[config.mk]
export PLATFORM = ihp-sg13g2
export DESIGN_NAME = cache_control
export DESIGN_NICKNAME = d
export VERILOG_FILES = /design/src/rtl/lc3b_types.sv /design/src/rtl/cache_control_sat_counter.sv /design/src/rtl/cache_control.sv
export SDC_FILE = /design/constraint.sdc
export NUM_CORES = 1
export LEC_CHECK = 0
export ABC_AREA = 1
export BUFFER_PORTS_ARGS = -buffer_cell sg13g2_buf_2
export CAP_MARGIN = 15
export CORE_AREA = 18 18 81 84
export CTS_CLUSTER_DIAMETER = 100
export DETAILED_ROUTE_END_ITERATION = 8
export DIE_AREA = 0 0 99 102
export GPL_TIMING_DRIVEN = 0
export SLEW_MARGIN = 20
export SYNTH_ARGS = -nofsm -noshare
export SYNTH_HDL_FRONTEND = slang
export SYNTH_HIERARCHICAL = 1
export SYNTH_SLANG_ARGS = --single-unit
[constraint.sdc]
create_clock -name clk -period 0.8 [get_ports clk]
set_input_delay 0.04 -clock clk [delete_from_list [all_inputs] [get_ports clk]]
set_output_delay 0.04 -clock clk [all_outputs]
set_load 0.03 [all_outputs]
[src/rtl/lc3b_types.sv]
// Shared types for the L1 cache controller: FSM state encoding and mux selects.
package lc3b_types;

  typedef enum logic [1:0] {
    IDLE      = 2'd0,
    WRITEBACK = 2'd1,
    ALLOCATE  = 2'd2
  } lc3b_cache_state;

  // Datapath data-in mux select
  localparam logic SEL_PMEM_DATA = 1'b0;
  localparam logic SEL_CPU_DATA  = 1'b1;

  // Physical memory address mux select
  localparam logic SEL_CPU_ADDR  = 1'b0;
  localparam logic SEL_WB_ADDR   = 1'b1;

endpackage

[src/rtl/cache_control_sat_counter.sv]
// Saturating up-counter used for the optional performance counters.
module sat_counter #(
  parameter int width = 16
) (
  input  logic             clk,
  input  logic             reset,
  input  logic             inc,
  output logic [width-1:0] count
);

  logic [width-1:0] count_q, count_d;

  // Next count: step by one unless already at the all-ones ceiling
  always_comb begin
    count_d = count_q;
    if (inc && (count_q != {width{1'b1}}))
      count_d = count_q + 1'b1;
  end

  // Count register, cleared asynchronously
  always_ff @(posedge clk or posedge reset) begin
    if (reset) count_q <= '0;
    else       count_q <= count_d;
  end

  assign count = count_q;

endmodule

[src/rtl/cache_control.sv]
// Control FSM for the 2-way set-associative, write-back, write-allocate L1.
// Optional performance counters are built only when CACHE_CTRL_PERF_EN is defined.
module cache_control
  import lc3b_types::*;
#(
  parameter int PERF_WIDTH = 16
) (
  input  logic                  clk,
  input  logic                  reset,
  input  logic                  mem_read,
  input  logic                  mem_write,
  input  logic [1:0]            mem_byte_enable,
  output logic                  mem_resp,
  output logic                  pmem_read,
  output logic                  pmem_write,
  input  logic                  pmem_resp,
  input  logic                  hit,
  input  logic                  way_select,
  input  logic                  lru_out,
  input  logic                  dirty1_out,
  input  logic                  dirty2_out,
  output logic                  eviction,
  output logic                  load_tag1,
  output logic                  load_tag2,
  output logic                  load_valid1,
  output logic                  load_valid2,
  output logic                  load_data1,
  output logic                  load_data2,
  output logic                  load_dirty1,
  output logic                  load_dirty2,
  output logic                  load_lru,
  output logic                  valid1_in,
  output logic                  valid2_in,
  output logic                  dirty1_in,
  output logic                  dirty2_in,
  output logic                  lru_in,
  output logic                  datain_sel,
  output logic                  pmem_addr_sel,
  output logic [PERF_WIDTH-1:0] hit_count,
  output logic [PERF_WIDTH-1:0] miss_count,
  output logic [PERF_WIDTH-1:0] wb_count
);

  lc3b_cache_state state_q, state_d;
  logic req, wr, victim_dirty;

  // Byte lanes are merged in the datapath; the controller does not need them
  logic unused_be;
  assign unused_be = ^mem_byte_enable;

  // A write wins over a simultaneous read; nothing is accepted while in reset
  assign req          = (mem_read | mem_write) & ~reset;
  assign wr           = mem_write;
  assign victim_dirty = lru_out ? dirty2_out : dirty1_out;

  // State register
  always_ff @(posedge clk or posedge reset) begin
    if (reset) state_q <= IDLE;
    else       state_q <= state_d;
  end

  // Next state and all array/memory strobes
  always_comb begin
    state_d       = state_q;
    mem_resp      = 1'b0;
    pmem_read     = 1'b0;
    pmem_write    = 1'b0;
    eviction      = 1'b0;
    load_tag1     = 1'b0;
    load_tag2     = 1'b0;
    load_valid1   = 1'b0;
    load_valid2   = 1'b0;
    load_data1    = 1'b0;
    load_data2    = 1'b0;
    load_dirty1   = 1'b0;
    load_dirty2   = 1'b0;
    load_lru      = 1'b0;
    valid1_in     = 1'b0;
    valid2_in     = 1'b0;
    dirty1_in     = 1'b0;
    dirty2_in     = 1'b0;
    lru_in        = 1'b0;
    datain_sel    = SEL_PMEM_DATA;
    pmem_addr_sel = SEL_CPU_ADDR;
    unique case (state_q)
      IDLE: begin
        if (req && hit) begin
          mem_resp = 1'b1;
          load_lru = 1'b1;
          lru_in   = ~way_select;
          if (wr) begin
            datain_sel = SEL_CPU_DATA;
            if (way_select) begin
              load_data2  = 1'b1;
              load_dirty2 = 1'b1;
              dirty2_in   = 1'b1;
            end else begin
              load_data1  = 1'b1;
              load_dirty1 = 1'b1;
              dirty1_in   = 1'b1;
            end
          end
        end else if (req) begin
          eviction = 1'b1;
          state_d  = victim_dirty ? WRITEBACK : ALLOCATE;
        end
      end
      WRITEBACK: begin
        eviction      = 1'b1;
        pmem_addr_sel = SEL_WB_ADDR;
        pmem_write    = 1'b1;
        if (pmem_resp) state_d = ALLOCATE;
      end
      ALLOCATE: begin
        eviction  = 1'b1;
        pmem_read = 1'b1;
        if (pmem_resp) begin
          // Fill the victim (LRU) way with a clean, valid line
          if (lru_out) begin
            load_data2  = 1'b1;
            load_tag2   = 1'b1;
            load_valid2 = 1'b1;
            valid2_in   = 1'b1;
            load_dirty2 = 1'b1;
          end else begin
            load_data1  = 1'b1;
            load_tag1   = 1'b1;
            load_valid1 = 1'b1;
            valid1_in   = 1'b1;
            load_dirty1 = 1'b1;
          end
          state_d = IDLE;
        end
      end
      default: state_d = IDLE;
    endcase
  end

`ifdef CACHE_CTRL_PERF_EN
  logic miss_inc, wb_inc;
  assign miss_inc = (state_q == IDLE) && (state_d != IDLE);
  assign wb_inc   = (state_q == WRITEBACK) && pmem_resp;

  sat_counter #(.width(PERF_WIDTH)) u_hit_cnt (
    .clk(clk), .reset(reset), .inc(mem_resp), .count(hit_count));
  sat_counter #(.width(PERF_WIDTH)) u_miss_cnt (
    .clk(clk), .reset(reset), .inc(miss_inc), .count(miss_count));
  sat_counter #(.width(PERF_WIDTH)) u_wb_cnt (
    .clk(clk), .reset(reset), .inc(wb_inc), .count(wb_count));
`else
  assign hit_count  = '0;
  assign miss_count = '0;
  assign wb_count   = '0;
`endif

endmodule

[ihp-sg13g2_excerpts/config.mk]
# Some lines of ihp-sg13g2/config.mk
# A value set with ?= is a default, which the design's own settings replace.
export DONT_USE_CELLS += \
sg13g2_lgcp_1 \
sg13g2_sighold \
sg13g2_slgcp_1 \
sg13g2_dfrbp_2
export IO_PLACER_V ?= Metal2
export IO_PLACER_H ?= Metal3
export MIN_ROUTING_LAYER    ?= Metal2
export MAX_ROUTING_LAYER    ?= Metal5
[ihp-sg13g2_excerpts/tech.lef]
# Some lines of ihp-sg13g2/lef/sg13g2_tech.lef
LAYER Metal2
  TYPE ROUTING ;
  DIRECTION VERTICAL ;
  PITCH 0.48 ;
  WIDTH 0.20 ;
END Metal2
LAYER Metal3
  TYPE ROUTING ;
  DIRECTION HORIZONTAL ;
  PITCH 0.42 ;
  WIDTH 0.20 ;
END Metal3
LAYER Metal4
  TYPE ROUTING ;
  DIRECTION VERTICAL ;
  PITCH 0.48 ;
  WIDTH 0.20 ;
END Metal4
LAYER Metal5
  TYPE ROUTING ;
  DIRECTION HORIZONTAL ;
  PITCH 0.42 ;
  WIDTH 0.20 ;
END Metal5
# Some lines of ihp-sg13g2/lef/sg13g2_stdcell.lef
SITE CoreSite
  CLASS CORE ;
  SIZE 0.48 BY 3.78 ;
END CoreSite
[ihp-sg13g2_excerpts/setRC.tcl]
# Some lines of ihp-sg13g2/setRC.tcl
# kohm/um and pF/um, for estimates until the routed wires are extracted.
set_layer_rc -layer Metal2 -resistance 2.53519E-03 -capacitance 1.69121E-04
set_layer_rc -layer Metal3 -resistance 1.54329E-03 -capacitance 1.82832E-04
set_layer_rc -layer Metal4 -resistance 6.31424E-04 -capacitance 1.66454E-04
set_layer_rc -layer Metal5 -resistance 6.84051E-04 -capacitance 8.57431E-05
set_wire_rc -signal -resistance 2.07259E-03 -capacitance 1.73072E-04
set_wire_rc -clock -resistance 2.48603E-03 -capacitance 1.44812E-04
[ihp-sg13g2_excerpts/cells.lib]
/* An excerpt, not the whole library; the values are those that the flow read. Cells: for some kinds
   of gate, the type with the most total area after synthesis of run 1. It also covers part of the
   worst setup path after layout of run 1. Some of that path's arcs have their delay table, with
   only the index points near the path's slews and loads. The other tables are samples, cut to their
   first index points. Everything else is left out. */
/* ihp-sg13g2/lib/sg13g2_stdcell_typ_1p20V_25C.lib */
library (sg13g2_stdcell_typ_1p20V_25C) {
  delay_model : table_lookup;
  capacitive_load_unit (1,pf);
  leakage_power_unit : "1pW";
  time_unit : "1ns";
  voltage_unit : "1V";
  nom_temperature : 25;
  nom_voltage : 1.2;
  operating_conditions (sg13g2_stdcell_typ_1p20V_25C) {
    process : 1;
    temperature : 25;
    voltage : 1.2;
  }
  power_lut_template (POWER_7x7ds1) {
    variable_1 : input_transition_time;
    variable_2 : total_output_net_capacitance;
  }
  lu_table_template (TIMING_DELAY_7x7ds1) {
    variable_1 : input_net_transition;
    variable_2 : total_output_net_capacitance;
  }
  cell (sg13g2_buf_1) {
    area : 7.2576;
    cell_leakage_power : 110.317;
    pin (X) {
      direction : "output";
      function : "A";
      max_capacitance : 0.3;
      internal_power () {
        related_pin : "A";
        rise_power (POWER_7x7ds1) {
          index_1 ("0.0186, 0.0966");
          index_2 ("0.001, 0.0234, 0.039");
          values ( \
            "0.00571442, 0.00612442, 0.00611389", \
            "0.00544305, 0.00577911, 0.00585591" \
          );
        }
      }
    }
    pin (A) {
      direction : "input";
      capacitance : 0.00226339;
    }
  }
  cell (sg13g2_buf_8) {
    area : 23.5872;
    pin (X) {
      direction : "output";
      function : "A";
      max_capacitance : 2.4;
      timing () {
        related_pin : "A";
        timing_sense : positive_unate;
        timing_type : combinational;
        cell_rise (TIMING_DELAY_7x7ds1) {
          index_1 ("0.0186, 0.0966");
          index_2 ("0.001, 0.1872, 0.312");
          values ( \
            "0.0558704, 0.128711, 0.172578", \
            "0.0936785, 0.167695, 0.211413" \
          );
        }
      }
    }
    pin (A) {
      direction : "input";
      capacitance : 0.00856578;
    }
  }
  cell (sg13g2_dfrbpq_1) {
    area : 48.9888;
    cell_leakage_power : 510.516;
    pin (Q) {
      direction : "output";
      function : "IQ";
      max_capacitance : 0.3;
    }
    pin (CLK) {
      direction : "input";
      capacitance : 0.00276968;
    }
    pin (D) {
      direction : "input";
      capacitance : 0.00141962;
    }
    pin (RESET_B) {
      direction : "input";
      capacitance : 0.00508666;
    }
    ff (IQ,IQN) {
      clear : "RESET_B'";
      clocked_on : "CLK";
      next_state : "D";
    }
  }
  cell (sg13g2_inv_1) {
    area : 5.4432;
    cell_leakage_power : 63.0032;
    pin (Y) {
      direction : "output";
      function : "!(A)";
      max_capacitance : 0.3;
    }
    pin (A) {
      direction : "input";
      capacitance : 0.00286745;
    }
  }
  cell (sg13g2_inv_2) {
    area : 7.2576;
    pin (Y) {
      direction : "output";
      function : "!(A)";
      max_capacitance : 0.6;
      timing () {
        related_pin : "A";
        timing_sense : negative_unate;
        timing_type : combinational;
        cell_fall (TIMING_DELAY_7x7ds1) {
          index_1 ("0.0186, 0.0966");
          index_2 ("0.001, 0.0468");
          values ( \
            "0.0173028, 0.0716669", \
            "0.0342181, 0.117249" \
          );
        }
      }
    }
    pin (A) {
      direction : "input";
      capacitance : 0.00567488;
    }
  }
  cell (sg13g2_nand2_1) {
    area : 7.2576;
    cell_leakage_power : 81.2456;
    pin (Y) {
      direction : "output";
      function : "!(A*B)";
      max_capacitance : 0.3;
    }
    pin (A) {
      direction : "input";
      capacitance : 0.00288593;
    }
    pin (B) {
      direction : "input";
      capacitance : 0.00297812;
    }
  }
  cell (sg13g2_nand4_1) {
    area : 10.8864;
    pin (Y) {
      direction : "output";
      function : "!(A*B*C*D)";
      max_capacitance : 0.3;
      timing () {
        related_pin : "A";
        timing_sense : negative_unate;
        timing_type : combinational;
        cell_fall (TIMING_DELAY_7x7ds1) {
          index_1 ("0.0186, 0.0966");
          index_2 ("0.001, 0.0234, 0.039");
          values ( \
            "0.0571422, 0.23621, 0.358715", \
            "0.0832838, 0.269501, 0.392465" \
          );
        }
      }
    }
    pin (A) {
      direction : "input";
      capacitance : 0.00287103;
    }
    pin (B) {
      direction : "input";
      capacitance : 0.00301034;
    }
    pin (C) {
      direction : "input";
      capacitance : 0.00302907;
    }
    pin (D) {
      direction : "input";
      capacitance : 0.00299934;
    }
  }
  cell (sg13g2_nor2_1) {
    area : 7.2576;
    cell_leakage_power : 82.9235;
    pin (Y) {
      direction : "output";
      function : "!(A+B)";
      max_capacitance : 0.3;
    }
    pin (A) {
      direction : "input";
      capacitance : 0.00304068;
    }
    pin (B) {
      direction : "input";
      capacitance : 0.00291906;
    }
  }
  cell (sg13g2_nor2_2) {
    area : 10.8864;
    pin (Y) {
      direction : "output";
      function : "!(A+B)";
      max_capacitance : 0.3;
      timing () {
        related_pin : "A";
        timing_sense : negative_unate;
        timing_type : combinational;
        cell_rise (TIMING_DELAY_7x7ds1) {
          index_1 ("0.0186, 0.0966");
          index_2 ("0.001, 0.0234");
          values ( \
            "0.0393946, 0.106203", \
            "0.0627281, 0.136898" \
          );
        }
      }
    }
    pin (A) {
      direction : "input";
      capacitance : 0.00580332;
    }
    pin (B) {
      direction : "input";
      capacitance : 0.00560432;
    }
  }
}
## Word level (Yosys, flattened, before mapping)

Cells that the tools add are included.

- Eq/ne operators: 6
- Muxes and demuxes: 35
- Bitwise gates (word level): 4
- Reductions and logical operators: 4

Operators by type and width:

| cell | number |
|---|---|
| $mux W1 | 26 |
| $mux W2 | 5 |
| $ne A2 B2 Y1 const B | 4 |
| $pmux W1 S2 | 3 |
| $pmux W2 S3 | 1 |
| $reduce_and A4 Y1 | 1 |
| $eq A2 B1 Y1 const B | 1 |
| $eq A2 B2 Y1 const B | 1 |
| $logic_not A2 Y1 | 1 |
| $not A1 Y1 | 2 |
| $reduce_or A2 Y1 | 1 |
| $and A1 B1 Y1 | 1 |
| $logic_and A1 B1 Y1 | 1 |
| $or A1 B1 Y1 | 1 |

- Register bits after elaboration: 2
- Input bits: 12
- Logic and storage cells: 50

## Depth between registers and ports, before layout

Gate-level depths: netlist of run 1.

- Depth in word-level cells: 5
- Mapped depth: 6

## Worst setup path after synthesis of run 1

No wires, ideal clock.

- Path kind: register to output
- From: register state_q[1]
- To: output port load_valid1
- Arrival: 1.018 ns
- Required time: 0.760 ns
- Setup slack: -0.258 ns
- Cell stages (with the launch flop): 6
- Buffers on the path: 1
- Path through: dfrbpq_1 -> inv_1 -> nor2_1 -> nand3_1 -> inv_1 -> buf_1

- Longest elaborated chain between the ends: 2

RTL lines:

| element | RTL line | source |
|---|---|---|
| start, declared | cache_control.sv:44 | `lc3b_cache_state state_q, state_d;` |
| start signal, assigned | cache_control.sv:59 | `else state_q <= state_d;` |
| $eq A2 B2 Y1 | n/a |  |
| $mux W1 | n/a |  |
| end, declared | cache_control.sv:25 | `output logic load_valid1,` |

Every way passes these cells.

## Final worst setup path of run 1

- From: register state_q[0]
- To: output port dirty1_in

- Longest elaborated chain between the ends: 2

RTL lines:

| element | RTL line | source |
|---|---|---|
| $logic_not A2 Y1 | cache_control.sv:85 | `unique case (state_q)` |
| $mux W1 | cache_control.sv:85 |  |
| end, declared | cache_control.sv:34 | `output logic dirty1_in,` |

Every way passes these cells.

## Use of the excerpt's cells after synthesis of run 1

Instances and area:

| library cell | number | total area (sq um) |
|---|---|---|
| buf_1 | 56 | 406.4 |
| dfrbpq_1 | 2 | 98.0 |
| nand2_1 | 12 | 87.1 |
| inv_1 | 12 | 65.3 |
| nor2_1 | 6 | 43.5 |
| nand4_1 | 2 | 21.8 |
| nor2_2 | 2 | 21.8 |
| inv_2 | 1 | 7.3 |
| types not in the excerpt (10) | 13 | 123.4 |
| total | 106 | 874.5 |

## Slew, load and delay along the final worst setup path of run 1

Loads are pin plus wire capacitance. Wire resistance can move a delay away from a plain table lookup.

- Path kind: register to output
- Launch clock arrival: 0.1313 ns

Arc by arc:

| library cell | arc | transitions | wire delay to the input (ns) | input slew (ns) | fanout | output load (pF) | arc delay (ns) |
|---|---|---|---|---|---|---|---|
| dfrbpq_2 | CLK -> Q | rise -> fall | 0.0000 | 0.0295 | 4 | 0.0218 | 0.2002 |
| nor2_2 | A -> Y | fall -> rise | 0.0003 | 0.0460 | 2 | 0.0117 | 0.0807 |
| inv_2 | A -> Y | rise -> fall | 0.0000 | 0.0670 | 2 | 0.0086 | 0.0397 |
| nor2_2 | B -> Y | fall -> rise | 0.0000 | 0.0266 | 3 | 0.0122 | 0.0681 |
| nand4_1 | A -> Y | rise -> fall | 0.0001 | 0.0667 | 2 | 0.0120 | 0.1636 |
| buf_1 | A -> X | fall -> fall | 0.0001 | 0.1644 | 1 | 0.0075 | 0.1197 |
| inv_2 | A -> Y | fall -> rise | 0.0001 | 0.0365 | 1 | 0.0127 | 0.0400 |
| buf_8 | A -> X | rise -> rise | 0.0001 | 0.0350 | 1 | 0.0358 | 0.0771 |

- Arrival: 0.9221 ns
- Required time: 0.7600 ns
- Setup slack: -0.1621 ns

==> load_flow_metrics.sql, run 1 <==
INSERT INTO impl_metrics (metric_group, metric, value, unit) VALUES
('power', 'static-leakage-power', '141', 'nW'),
('sta', 'final_min_period_over_clock_period', '120', '%'),
('cells_and_area', 'final_layout_size_suffix_gt1_share', '31.2', '%'),
('cells_and_area', 'reg_top3', 'state_q (2)', ''),
('cells_and_area', 'postLayoutCellArea', '2070', 'µm²'),
('synth', 'ys_ff_latch', '2', ''),
('routing', 'vias_post_dr', '681', ''),
('cells_and_area', 'num_antenna_cells', '0', ''),
('power', 'clkPwrFrac', '8.2', '%'),
('sta', 'worst_slack', '-162', 'ps'),
('power', 'power.ir.vdd_worst', '2.55', 'mV'),
('grt', 'grt_overflow', '0', ''),
('critical_path', 'worst-endpoint-required', '760', 'ps'),
('sta', 'clock_skew', '5.66', 'ps'),
('placement', 'detailedPlacementHpwl', '2.75', 'mm'),
('routing', 'mean_routed_wirelength_per_cell', '16.9', 'µm'),
('sta', 'slew_headroom', '93.4', '%'),
('sta', 'final_period_minus_worst_setup_slack', '962', 'ps'),
('run_status', 'outcome', 'complete, but fails checks', ''),
('power', 'intPower', '0.000856', 'W'),
('cells_and_area', 'final_cell_mix', 'buf_1, tielo, buf_8', ''),
('synth', 'synth.yosys.seq_area_share', '11.2', '%'),
('routing', 'viasPerCell', '3.32', ''),
('run_status', 'violated_checks', 'negative setup slack', ''),
('cells_and_area', 'fill_cells', '256', ''),
('grt', 'grt_max_degree', '5', ''),
('clock_network', 'clk-insertion-delay-late', '130', 'ps'),
('power', 'seq_power_share', '14.7', '%'),
('critical_path', 'worst_setup_path_end_kind', 'output pin', ''),
('routing', 'drt_first_pass_iters', '3', ''),
('clock_network', 'cts_tree', 'built', ''),
('power', 'total_power', '0.00155', 'W'),
('power', 'netSwitchingFraction', '44.8', '%'),
('grt', 'global_route_wire_length_before_repair', '4.80', 'mm'),
('synth', 'ys_warn_count', '3', ''),
('power', 'cellPowerDensity', '750', 'nW/µm²'),
('clock_network', 'clkTransAtPathRegs', '30', 'ps'),
('sta', 'hold_viol', '0', ''),
('clock_network', 'clk_path_buf_depth', '2', ''),
('floorplanning', 'die_extent_in_x', '99', 'µm'),
('placement', 'post-place-ws', '-50.3', 'ps'),
('floorplanning', 'n_tap_cell', '0', ''),
('routing', 'drt_wirelength', '3.46', 'mm'),
('critical_path', 'crit_path_max_fanout', '4', ''),
('cells_and_area', 'largest_register_ffs', '2', ''),
('min_path', 'tightest_hold_check_type', 'in2async', ''),
('placement', 'port_buffers', '29', ''),
('critical_path', 'critical_path_class', 'reg2out', ''),
('grt', 'track_usage', '4.50', '%'),
('sta', 'rsz0062_at_grt', 'true', ''),
('grt', 'number_of_global_route_vias_before_repair', '674', ''),
('synth', 'synthesis.instances', '106', ''),
('cells_and_area', 'fin_nets', '218', ''),
('sta', 'final_setup_violation_count', '17', ''),
('routing', 'first_iter_violations', '27', ''),
('floorplanning', 'overall_die_area', '10100', 'µm²'),
('placement', 'gp_congestion', '0.546', ''),
('sta', 'final_sum_of_negative_setup_slack', '-1670', 'ps'),
('clock_network', 'h-tree-depth', '1', ''),
('cells_and_area', 'area.sequential', '102', 'µm²'),
('grt', 'grt_antenna_before_repair', '0', ''),
('routing', 'postRouteAntennaNets', '0', ''),
('sta', 'fin_hold_ws', '108', 'ps'),
('cells_and_area', 'area_delta_synth_final', '137', '%'),
('clock_network', 'cts_buffers', '3', ''),
('synth', 'syn_area', '875', 'µm²'),
('sta', 'final_max_slew_viol_count', '0', ''),
('synth', 'synthDistinctLibCells', '18', ''),
('routing', 'drt_drc_violations_left', '0', ''),
('placement', 'placedInstanceArea', '1570', 'µm²'),
('clock_network', 'root_buffer', 'buf_2', '');
-- what timing repair did --
action / in CTS / in global routing
cloned: 0 / 0
setup buffers: 20 / 6
pin swaps: 6 / 5
hold buffers: 0 / 0
setup endpoints to repair: 16 / 21
resized for setup: 41 / 10
-- area by class of cell --
class	count	area share, %
Buffer	56	24.5
Clock buffer	4	1.67
Inverter	14	5.08
Multi-Input combinational cell	33	14.8
Sequential cell	2	4.91
Tie cell	48	16.8
Timing Repair Buffer	48	32.3
-- synth_stat cells (all sizes together) --
library cell / number / area, µm²
and2: 3 / 29.0
nand2: 12 / 87.1
inv: 14 / 83.5
dfrbpq: 2 / 98.0
nor3: 1 / 9.07
o21ai: 1 / 9.07
tielo: 1 / 7.26
nand3: 3 / 27.2
a21oi: 1 / 9.07
nor2b: 2 / 21.8
nor2: 8 / 65.3
nand4: 2 / 21.8
buf: 56 / 406
-- power by group through the flow --
stage / combinational (W) / clock (W) / sequential (W)
2_1_floorplan: 0.000617 / 0 / 0.000225
3_3_place_gp: 0.000795 / 0 / 0.000232
3_5_place_dp: 0.000797 / 0 / 0.000233
4_1_cts: 0.00114 / 0.000129 / 0.000228
5_1_grt: 0.00128 / 0.000142 / 0.000233
6_report: 0.00120 / 0.000127 / 0.000228
-- logic make-up (layout without fill, tap and decap cells) --
| logic type | Yosys count | in the layout | synth area share, % |
|---|---|---|---|
| AND/OR/NAND/NOR | 31 | 31 | 29.9 |
| flip-flops | 2 | 2 | 11.2 |
| buffers and inverters | 70 | 122 | 56.0 |
| other | 1 | 48 | 0.830 |
| AO/OA/AOI/OAI | 2 | 2 | 2.07 |
-- worst max-delay path, stage by stage (launching register included) --
cell	delay [ps]
dfrbpq_2	200
nor2_2	80
inv_2	40
nor2_2	70
nand4_1	160
buf_1	120
inv_2	40
buf_8	80
-- final timing paths --
kind | from | to | slack, ps | cells after the start
worst max-delay path | state_q[0] | dirty1_in | -160 | 7
worst min-delay path | reset | state_q[0] | 110 | 2
worst max register to register | state_q[1] | state_q[0] | 80 | 6
worst min register to register | state_q[1] | state_q[0] | 460 | 4
max in group asynchronous | reset | state_q[1] | 670 | 2
min in group clk | pmem_resp | state_q[1] | 160 | 4
-- metal layers --
layer / share of wire, % / track usage [%] / vias to the layer above / wire length (µm)
Metal4: 0.87 / 0.188 / 0 / 30
Metal5: 0 / 0 / - / 0
Metal1: - / - / 408 / -
Metal2: 54 / 11.2 / 267 / 1880
Metal3: 45 / 7.02 / 6 / 1540
-- through the flow --
| step | std cells | util [%] |
|---|---|---|
| after floorplan | 153 | - |
| after global placement | 182 | 39.0 |
| after detailed placement | 182 | 39.0 |
| after CTS | 206 | 49.8 |
| after global routing | 205 | 51.6 |
| final | 205 | 51.6 |
No activity file was read; power rests on OpenSTA's default activity.
==> run 2, diff against run 1 <==
CELL_PAD_IN_SITES_DETAIL_PLACEMENT = 0   (was not set)
CELL_PAD_IN_SITES_GLOBAL_PLACEMENT = 1   (was not set)
CORE_AREA = not set   (was 18 18 81 84)
CORE_ASPECT_RATIO = 1.2   (was not set)
CORE_UTILIZATION = 18   (was not set)
DIE_AREA = not set   (was 0 0 99 102)
PLACE_DENSITY_LB_ADDON = 0.1   (was not set)
==> load_flow_metrics.sql, run 2 (same netlist as run 1, synthesis figures left out) <==
INSERT INTO impl_metrics (metric_group, metric, value, unit) VALUES
('routing', 'postRouteAntennaNets', '0', ''),
('power', 'power.combinational.fraction', '73.6', '%'),
('cells_and_area', 'final_cell_mix', 'buf_1, tielo, buf_8', ''),
('grt', 'grt_max_degree', '5', ''),
('cells_and_area', 'area_delta_synth_final', '136', '%'),
('cells_and_area', 'fill_cells', '301', ''),
('placement', 'post-place-cells', '182', ''),
('sta', 'timing_worst_slew_pin_value', '155', 'ps'),
('floorplanning', 'top_level_ports', '80', ''),
('routing', 'viasPerCell', '3.21', ''),
('clock_network', 'numClockSinks', '2', ''),
('cells_and_area', 'num_antenna_cells', '0', ''),
('critical_path', 'start_kind', 'flip-flop', ''),
('power', 'net_switching_power', '0.000678', 'W'),
('sta', 'final_setup_violation_count', '16', ''),
('clock_network', 'h-tree-depth', '1', ''),
('routing', 'drt_first_pass_iters', '2', ''),
('floorplanning', 'floorplan.die.height', '111', 'µm'),
('floorplanning', 'die_extent_in_x', '98.6', 'µm'),
('cells_and_area', 'most_frequent_standard_cell_in_the_layout_excluding_fill_and_tap_cells', 'buf_1', ''),
('power', 'static-leakage-power', '174', 'nW'),
('cells_and_area', 'fin_cells', '201', ''),
('grt', 'track_usage', '4.24', '%'),
('clock_network', 'cts_tree', 'built', ''),
('routing', 'drt_wirelength', '3.42', 'mm'),
('placement', 'placedInstanceArea', '1570', 'µm²'),
('run_status', 'outcome', 'complete, but fails checks', ''),
('cells_and_area', 'postLayoutCellArea', '2070', 'µm²'),
('clock_network', 'clk-insertion-delay-late', '150', 'ps'),
('grt', 'grt_antenna_before_repair', '0', ''),
('routing', 'first_iter_violations', '15', ''),
('routing', 'highest_layer', 'Metal4', ''),
('clock_network', 'clkTransAtPathRegs', '20', 'ps'),
('floorplanning', 'overall_die_area', '11000', 'µm²'),
('sta', 'rsz0062_at_grt', 'true', ''),
('power', 'netSwitchingFraction', '42.9', '%'),
('sta', 'slew_headroom', '93.8', '%'),
('routing', 'route.layer.metal2.wl', '1.89', 'mm'),
('grt', 'grt_overflow', '0', ''),
('grt', 'global_route_wire_length_before_repair', '4.99', 'mm'),
('clock_network', 'ctsHoldBuffers', '0', ''),
('routing', 'drt_drc_violations_left', '0', ''),
('floorplanning', 'n_tap_cell', '0', ''),
('sta', 'final_sum_of_negative_setup_slack', '-1790', 'ps'),
('critical_path', 'startpoint_of_the_worst_setup_timing_path', 'state_q[1]', ''),
('critical_path', 'crit_path_max_fanout', '4', ''),
('sta', 'drv_fanout', '0', ''),
('cells_and_area', 'largest_register_ffs', '2', ''),
('critical_path', 'worst-endpoint-required', '760', 'ps'),
('sta', 'worst_slack', '-164', 'ps'),
('placement', 'port_buffers', '29', ''),
('job', 'timing.max_cap.violations', '0', ''),
('min_path', 'tightest_hold_check_type', 'in2async', ''),
('routing', 'metal4_wirelength', '7', 'µm'),
('power', 'cellPowerDensity', '764', 'nW/µm²'),
('placement', 'detailedPlacementHpwl', '2.81', 'mm'),
('routing', 'mean_routed_wirelength_per_cell', '17.0', 'µm'),
('critical_path', 'reg2reg_from', 'state_q[0]', ''),
('cells_and_area', 'fin_nets', '214', ''),
('placement', 'gp_congestion', '0.539', ''),
('run_status', 'violated_checks', 'negative setup slack', ''),
('clock_network', 'cts_buffers', '3', ''),
('sta', 'max_clock_freq', '1.04', 'GHz'),
('cells_and_area', 'final_layout_size_suffix_gt1_share', '30.8', '%'),
('cells_and_area', 'reg_top3', 'state_q (2)', ''),
('sta', 'clock_skew', '1.94', 'ps'),
('power', 'clkPwrFrac', '12.2', '%'),
('power', 'seq_power_share', '14.3', '%'),
('critical_path', 'worst_setup_path_end_kind', 'output pin', ''),
('sta', 'final_max_slew_viol_count', '0', ''),
('sta', 'final_period_minus_worst_setup_slack', '964', 'ps'),
('floorplanning', 'initial_core_util', '19.2', '%'),
('routing', 'vias_post_dr', '645', ''),
('cells_and_area', 'top_register', 'state_q', ''),
('clock_network', 'clk_path_buf_depth', '2', ''),
('power', 'total_power', '0.00158', 'W'),
('power', 'intPower', '0.000901', 'W'),
('floorplanning', 'core_region_area', '4550', 'µm²'),
('grt', 'number_of_global_route_vias_before_repair', '723', ''),
('critical_path', 'timing.critical_path.arrival', '920', 'ps'),
('floorplanning', 'cell_rows', '19', ''),
('clock_network', 'root_buffer', 'buf_4', ''),
('routing', 'metal3_length', '1.52', 'mm'),
('sta', 'hold_viol', '0', ''),
('critical_path', 'critical_path_class', 'reg2out', ''),
('power', 'power.ir.vdd_worst', '7.65', 'mV'),
('sta', 'final_min_period_over_clock_period', '121', '%');
run 2: critical path: stages, from the launching register on:
cell and delay, ps:
dfrbpq_2 200, inv_2 40, nor2_2 80, nand3_1 170, inv_2 110, buf_2 110, buf_8 80
run 2: layout make-up:
type                    instances  area, µm²  share of cell area, %
clock buffers                   4       50.8                   2.46
repair buffers                 44        646                   31.3
flip-flops and latches          2        102                   4.92
plain buffers                  56        521                   25.2
tie cells                      48        348                   16.9
inverters                      14       94.3                   4.57
multi-input cells              33        305                   14.7
run 2: routing by layer:
metal   track usage (%)  vias up
Metal1                -      400
Metal2             10.7      243
Metal3             6.66        2
Metal4                0        0
Metal5                0        -
run 2: repair_timing:
action / CTS / global route
setup buffers: 18 / 4
endpoints found under the setup margin: 16 / 20
resized for setup: 40 / 9
pin swaps: 9 / 5
run 2: path summary, 6_finish.rpt:
path,cells past startpoint,slack [ps],endpoint
max,6,-160,load_tag2
min reg2reg,6,480,state_q[1]
max in group asynchronous,2,690,state_q[1]
min,2,90,state_q[0]
max reg2reg,6,80,state_q[0]
min in group clk,4,130,state_q[1]
run 2: power groups by stage:
| stage | Combinational [W] | Clock [W] | Sequential, W |
|---|---|---|---|
| final | 0.00116 | 0.000192 | 0.000225 |
| after global routing | 0.00126 | 0.000210 | 0.000229 |
| after CTS | 0.00110 | 0.000196 | 0.000224 |
| after detailed placement | 0.000798 | 0 | 0.000232 |
| after global placement | 0.000801 | 0 | 0.000232 |
| after floorplan | 0.000617 | 0 | 0.000225 |
run 2: through the flow:
step	hold WS (ps)	setup WS, ps	util, %
CTS	93.1	-146	43.7
detailed placement	250	-63.8	34.4
global placement	245	-58.3	34.4
floorplan	163	-43.9	-
global route	89.0	-234	45.4
finish	92.6	-164	45.4
==> run 3, diff against run 2 <==
BUFFER_PORTS_ARGS = not set   (was -buffer_cell sg13g2_buf_2)
CORE_AREA = 18 18 81 84   (was not set)
CORE_ASPECT_RATIO = not set   (was 1.2)
CORE_UTILIZATION = not set   (was 18)
DIE_AREA = 0 0 99 102   (was not set)
DONT_BUFFER_PORTS = 1   (was not set)
==> load_flow_metrics.sql, run 3 (same netlist as run 1, synthesis figures left out) <==
INSERT INTO impl_metrics (metric_group, metric, value, unit) VALUES
('floorplanning', 'overall_die_area', '10100', 'µm²'),
('routing', 'route.layer.metal2.wl', '1.50', 'mm'),
('run_status', 'outcome', 'complete, but fails checks', ''),
('critical_path', 'worst-r2r-cell-count', '5', ''),
('critical_path', 'timing.reg2reg.setup_slack', '80', 'ps'),
('cells_and_area', 'top_register', 'state_q', ''),
('floorplanning', 'top_level_ports', '80', ''),
('power', 'static-leakage-power', '163', 'nW'),
('routing', 'drt_first_pass_iters', '4', ''),
('routing', 'drt_wirelength', '2.87', 'mm'),
('min_path', 'tightest_hold_check_type', 'in2async', ''),
('grt', 'grt_overflow', '0', ''),
('cells_and_area', 'area.sequential', '102', 'µm²'),
('sta', 'timing_worst_slew_pin_value', '200', 'ps'),
('critical_path', 'crit_family', 'simple AND/OR/NAND/NOR gates', ''),
('critical_path', 'critical_path_class', 'reg2out', ''),
('grt', 'grt_antenna_before_repair', '0', ''),
('run_status', 'violated_checks', 'negative setup slack', ''),
('cells_and_area', 'reg_top3', 'state_q (2)', ''),
('routing', 'metal3_length', '1.35', 'mm'),
('critical_path', 'start_kind', 'flip-flop', ''),
('clock_network', 'cts_buffers', '3', ''),
('clock_network', 'clkTransAtPathRegs', '30', 'ps'),
('placement', 'port_buffers', '0', ''),
('critical_path', 'critical-path-slowest-cell', 'dfrbpq_2', ''),
('critical_path', 'worst-endpoint-required', '760', 'ps'),
('grt', 'number_of_global_route_vias_before_repair', '570', ''),
('sta', 'clock_skew', '4.81', 'ps'),
('clock_network', 'clk_path_buf_depth', '2', ''),
('grt', 'global_route_wire_length_before_repair', '4.05', 'mm'),
('floorplanning', 'die_extent_in_x', '99', 'µm'),
('cells_and_area', 'area_delta_synth_final', '73.9', '%'),
('cells_and_area', 'most_frequent_standard_cell_in_the_layout_excluding_fill_and_tap_cells', 'buf_1', ''),
('clock_network', 'cts_tree', 'built', ''),
('cells_and_area', 'fill_cells', '284', ''),
('cells_and_area', 'final_cell_mix', 'buf_1, tielo, nand2_1, buf_8', ''),
('grt', 'grt_max_degree', '5', ''),
('floorplanning', 'floorplan.die.height', '102', 'µm'),
('cells_and_area', 'multi_input_area', '305', 'µm²'),
('sta', 'worst_slack', '-225', 'ps'),
('sta', 'hold_viol', '0', ''),
('placement', 'post-place-ws', '-156', 'ps'),
('sta', 'rsz0062_at_grt', 'true', ''),
('sta', 'max_clock_freq', '0.976', 'GHz'),
('floorplanning', 'n_tap_cell', '0', ''),
('routing', 'viasPerCell', '3.20', ''),
('grt', 'track_usage', '3.77', '%'),
('critical_path', 'timing.critical_path.mode_cell', 'inv_2', ''),
('critical_path', 'worst_setup_path_end_kind', 'output pin', ''),
('routing', 'postRouteAntennaNets', '0', ''),
('sta', 'drv_fanout', '0', ''),
('cells_and_area', 'fin_nets', '181', ''),
('job', 'timing.max_cap.violations', '0', ''),
('sta', 'final_period_minus_worst_setup_slack', '1020', 'ps'),
('critical_path', 'crit_chain', 'inv_2 -> nor2_2 -> nand3_1 -> inv_2 -> buf_8', ''),
('sta', 'final_max_slew_viol_count', '0', ''),
('critical_path', 'reg2reg_from', 'state_q[1]', ''),
('critical_path', 'cp_num_buf_inv', '3', ''),
('clock_network', 'numClockSinks', '2', ''),
('cells_and_area', 'postLayoutCellArea', '1520', 'µm²'),
('clock_network', 'h-tree-depth', '1', ''),
('power', 'power.ir.vdd_worst', '14.6', 'mV'),
('placement', 'detailedPlacementHpwl', '2.61', 'mm'),
('floorplanning', 'cell_rows', '17', ''),
('critical_path', 'critPathMaxStageDelay', '200', 'ps'),
('clock_network', 'clk-insertion-delay-late', '130', 'ps'),
('placement', 'placedInstanceArea', '1300', 'µm²'),
('cells_and_area', 'final_core_utilization', '37.9', '%'),
('sta', 'final_setup_violation_count', '16', ''),
('critical_path', 'critical_path.reg2reg.endpoint', 'state_q[0]', ''),
('sta', 'slew_headroom', '92.0', '%'),
('critical_path', 'crit_path_max_fanout', '4', ''),
('clock_network', 'root_buffer', 'buf_2', ''),
('routing', 'first_iter_violations', '15', ''),
('critical_path', 'timing.critical_path.arrival', '980', 'ps'),
('floorplanning', 'initial_core_util', '21.8', '%'),
('cells_and_area', 'num_antenna_cells', '0', ''),
('cells_and_area', 'largest_register_ffs', '2', ''),
('routing', 'vias_post_dr', '538', ''),
('sta', 'final_min_period_over_clock_period', '128', '%'),
('floorplanning', 'core_region_area', '4010', 'µm²'),
('routing', 'metal4_wirelength', '20', 'µm'),
('power', 'cellPowerDensity', '792', 'nW/µm²'),
('cells_and_area', 'final_layout_size_suffix_gt1_share', '21.4', '%'),
('placement', 'gp_congestion', '0.564', ''),
('routing', 'mean_routed_wirelength_per_cell', '17.1', 'µm'),
('routing', 'drt_drc_violations_left', '0', '');
[run 3: worst max path at each step]
stage,cells past startpoint,startpoint,slack (ps),endpoint
3_3_place_gp,5,state_q[1],-150,valid2_in
4_1_cts,5,state_q[1],-240,valid1_in
5_1_grt,5,state_q[1],-310,load_valid1
2_1_floorplan,5,state_q[1],-40,load_valid1
6_report,5,state_q[1],-220,valid1_in
3_5_place_dp,5,state_q[1],-160,valid2_in
[run 3: final cells by class]
class	count	area share, %
buffer	56	35.3
clock buffer	4	2.27
inverter	14	7.28
multi-input combinational	33	20.0
sequential	2	6.68
tie	48	22.9
timing repair buffer	11	5.49
[run 3: per-layer routing]
metal,part of all wire [%],GRT usage (%)
Metal5,0,0
Metal3,47,5.87
Metal2,52,9.54
Metal4,0.70,0
[run 3: stage by stage]
step / hold WS [ps] / std cells / total power [W] / setup TNS (ps)
2_1_floorplan: 163 / 153 / 0.000842 / -222
3_3_place_gp: 170 / 153 / 0.000908 / -905
3_5_place_dp: 171 / 153 / 0.000910 / -893
4_1_cts: 34.5 / 167 / 0.00118 / -2240
5_1_grt: 32.4 / 168 / 0.00130 / -3150
6_report: 34.7 / 168 / 0.00120 / -1950
[run 3: what timing repair did]
action                     CTS  global route
gates resized for setup     20             5
pin swaps                    8             5
setup endpoints to repair   16            20
setup buffers               10             5
hold buffers                 0             0
gates cloned                 0             0
[run 3: where the power goes]
group | internal, W | switching, W
clock | 0.0000868 | 0.0000378
combinational | 0.000311 | 0.000542
sequential | 0.000199 | 0.0000278
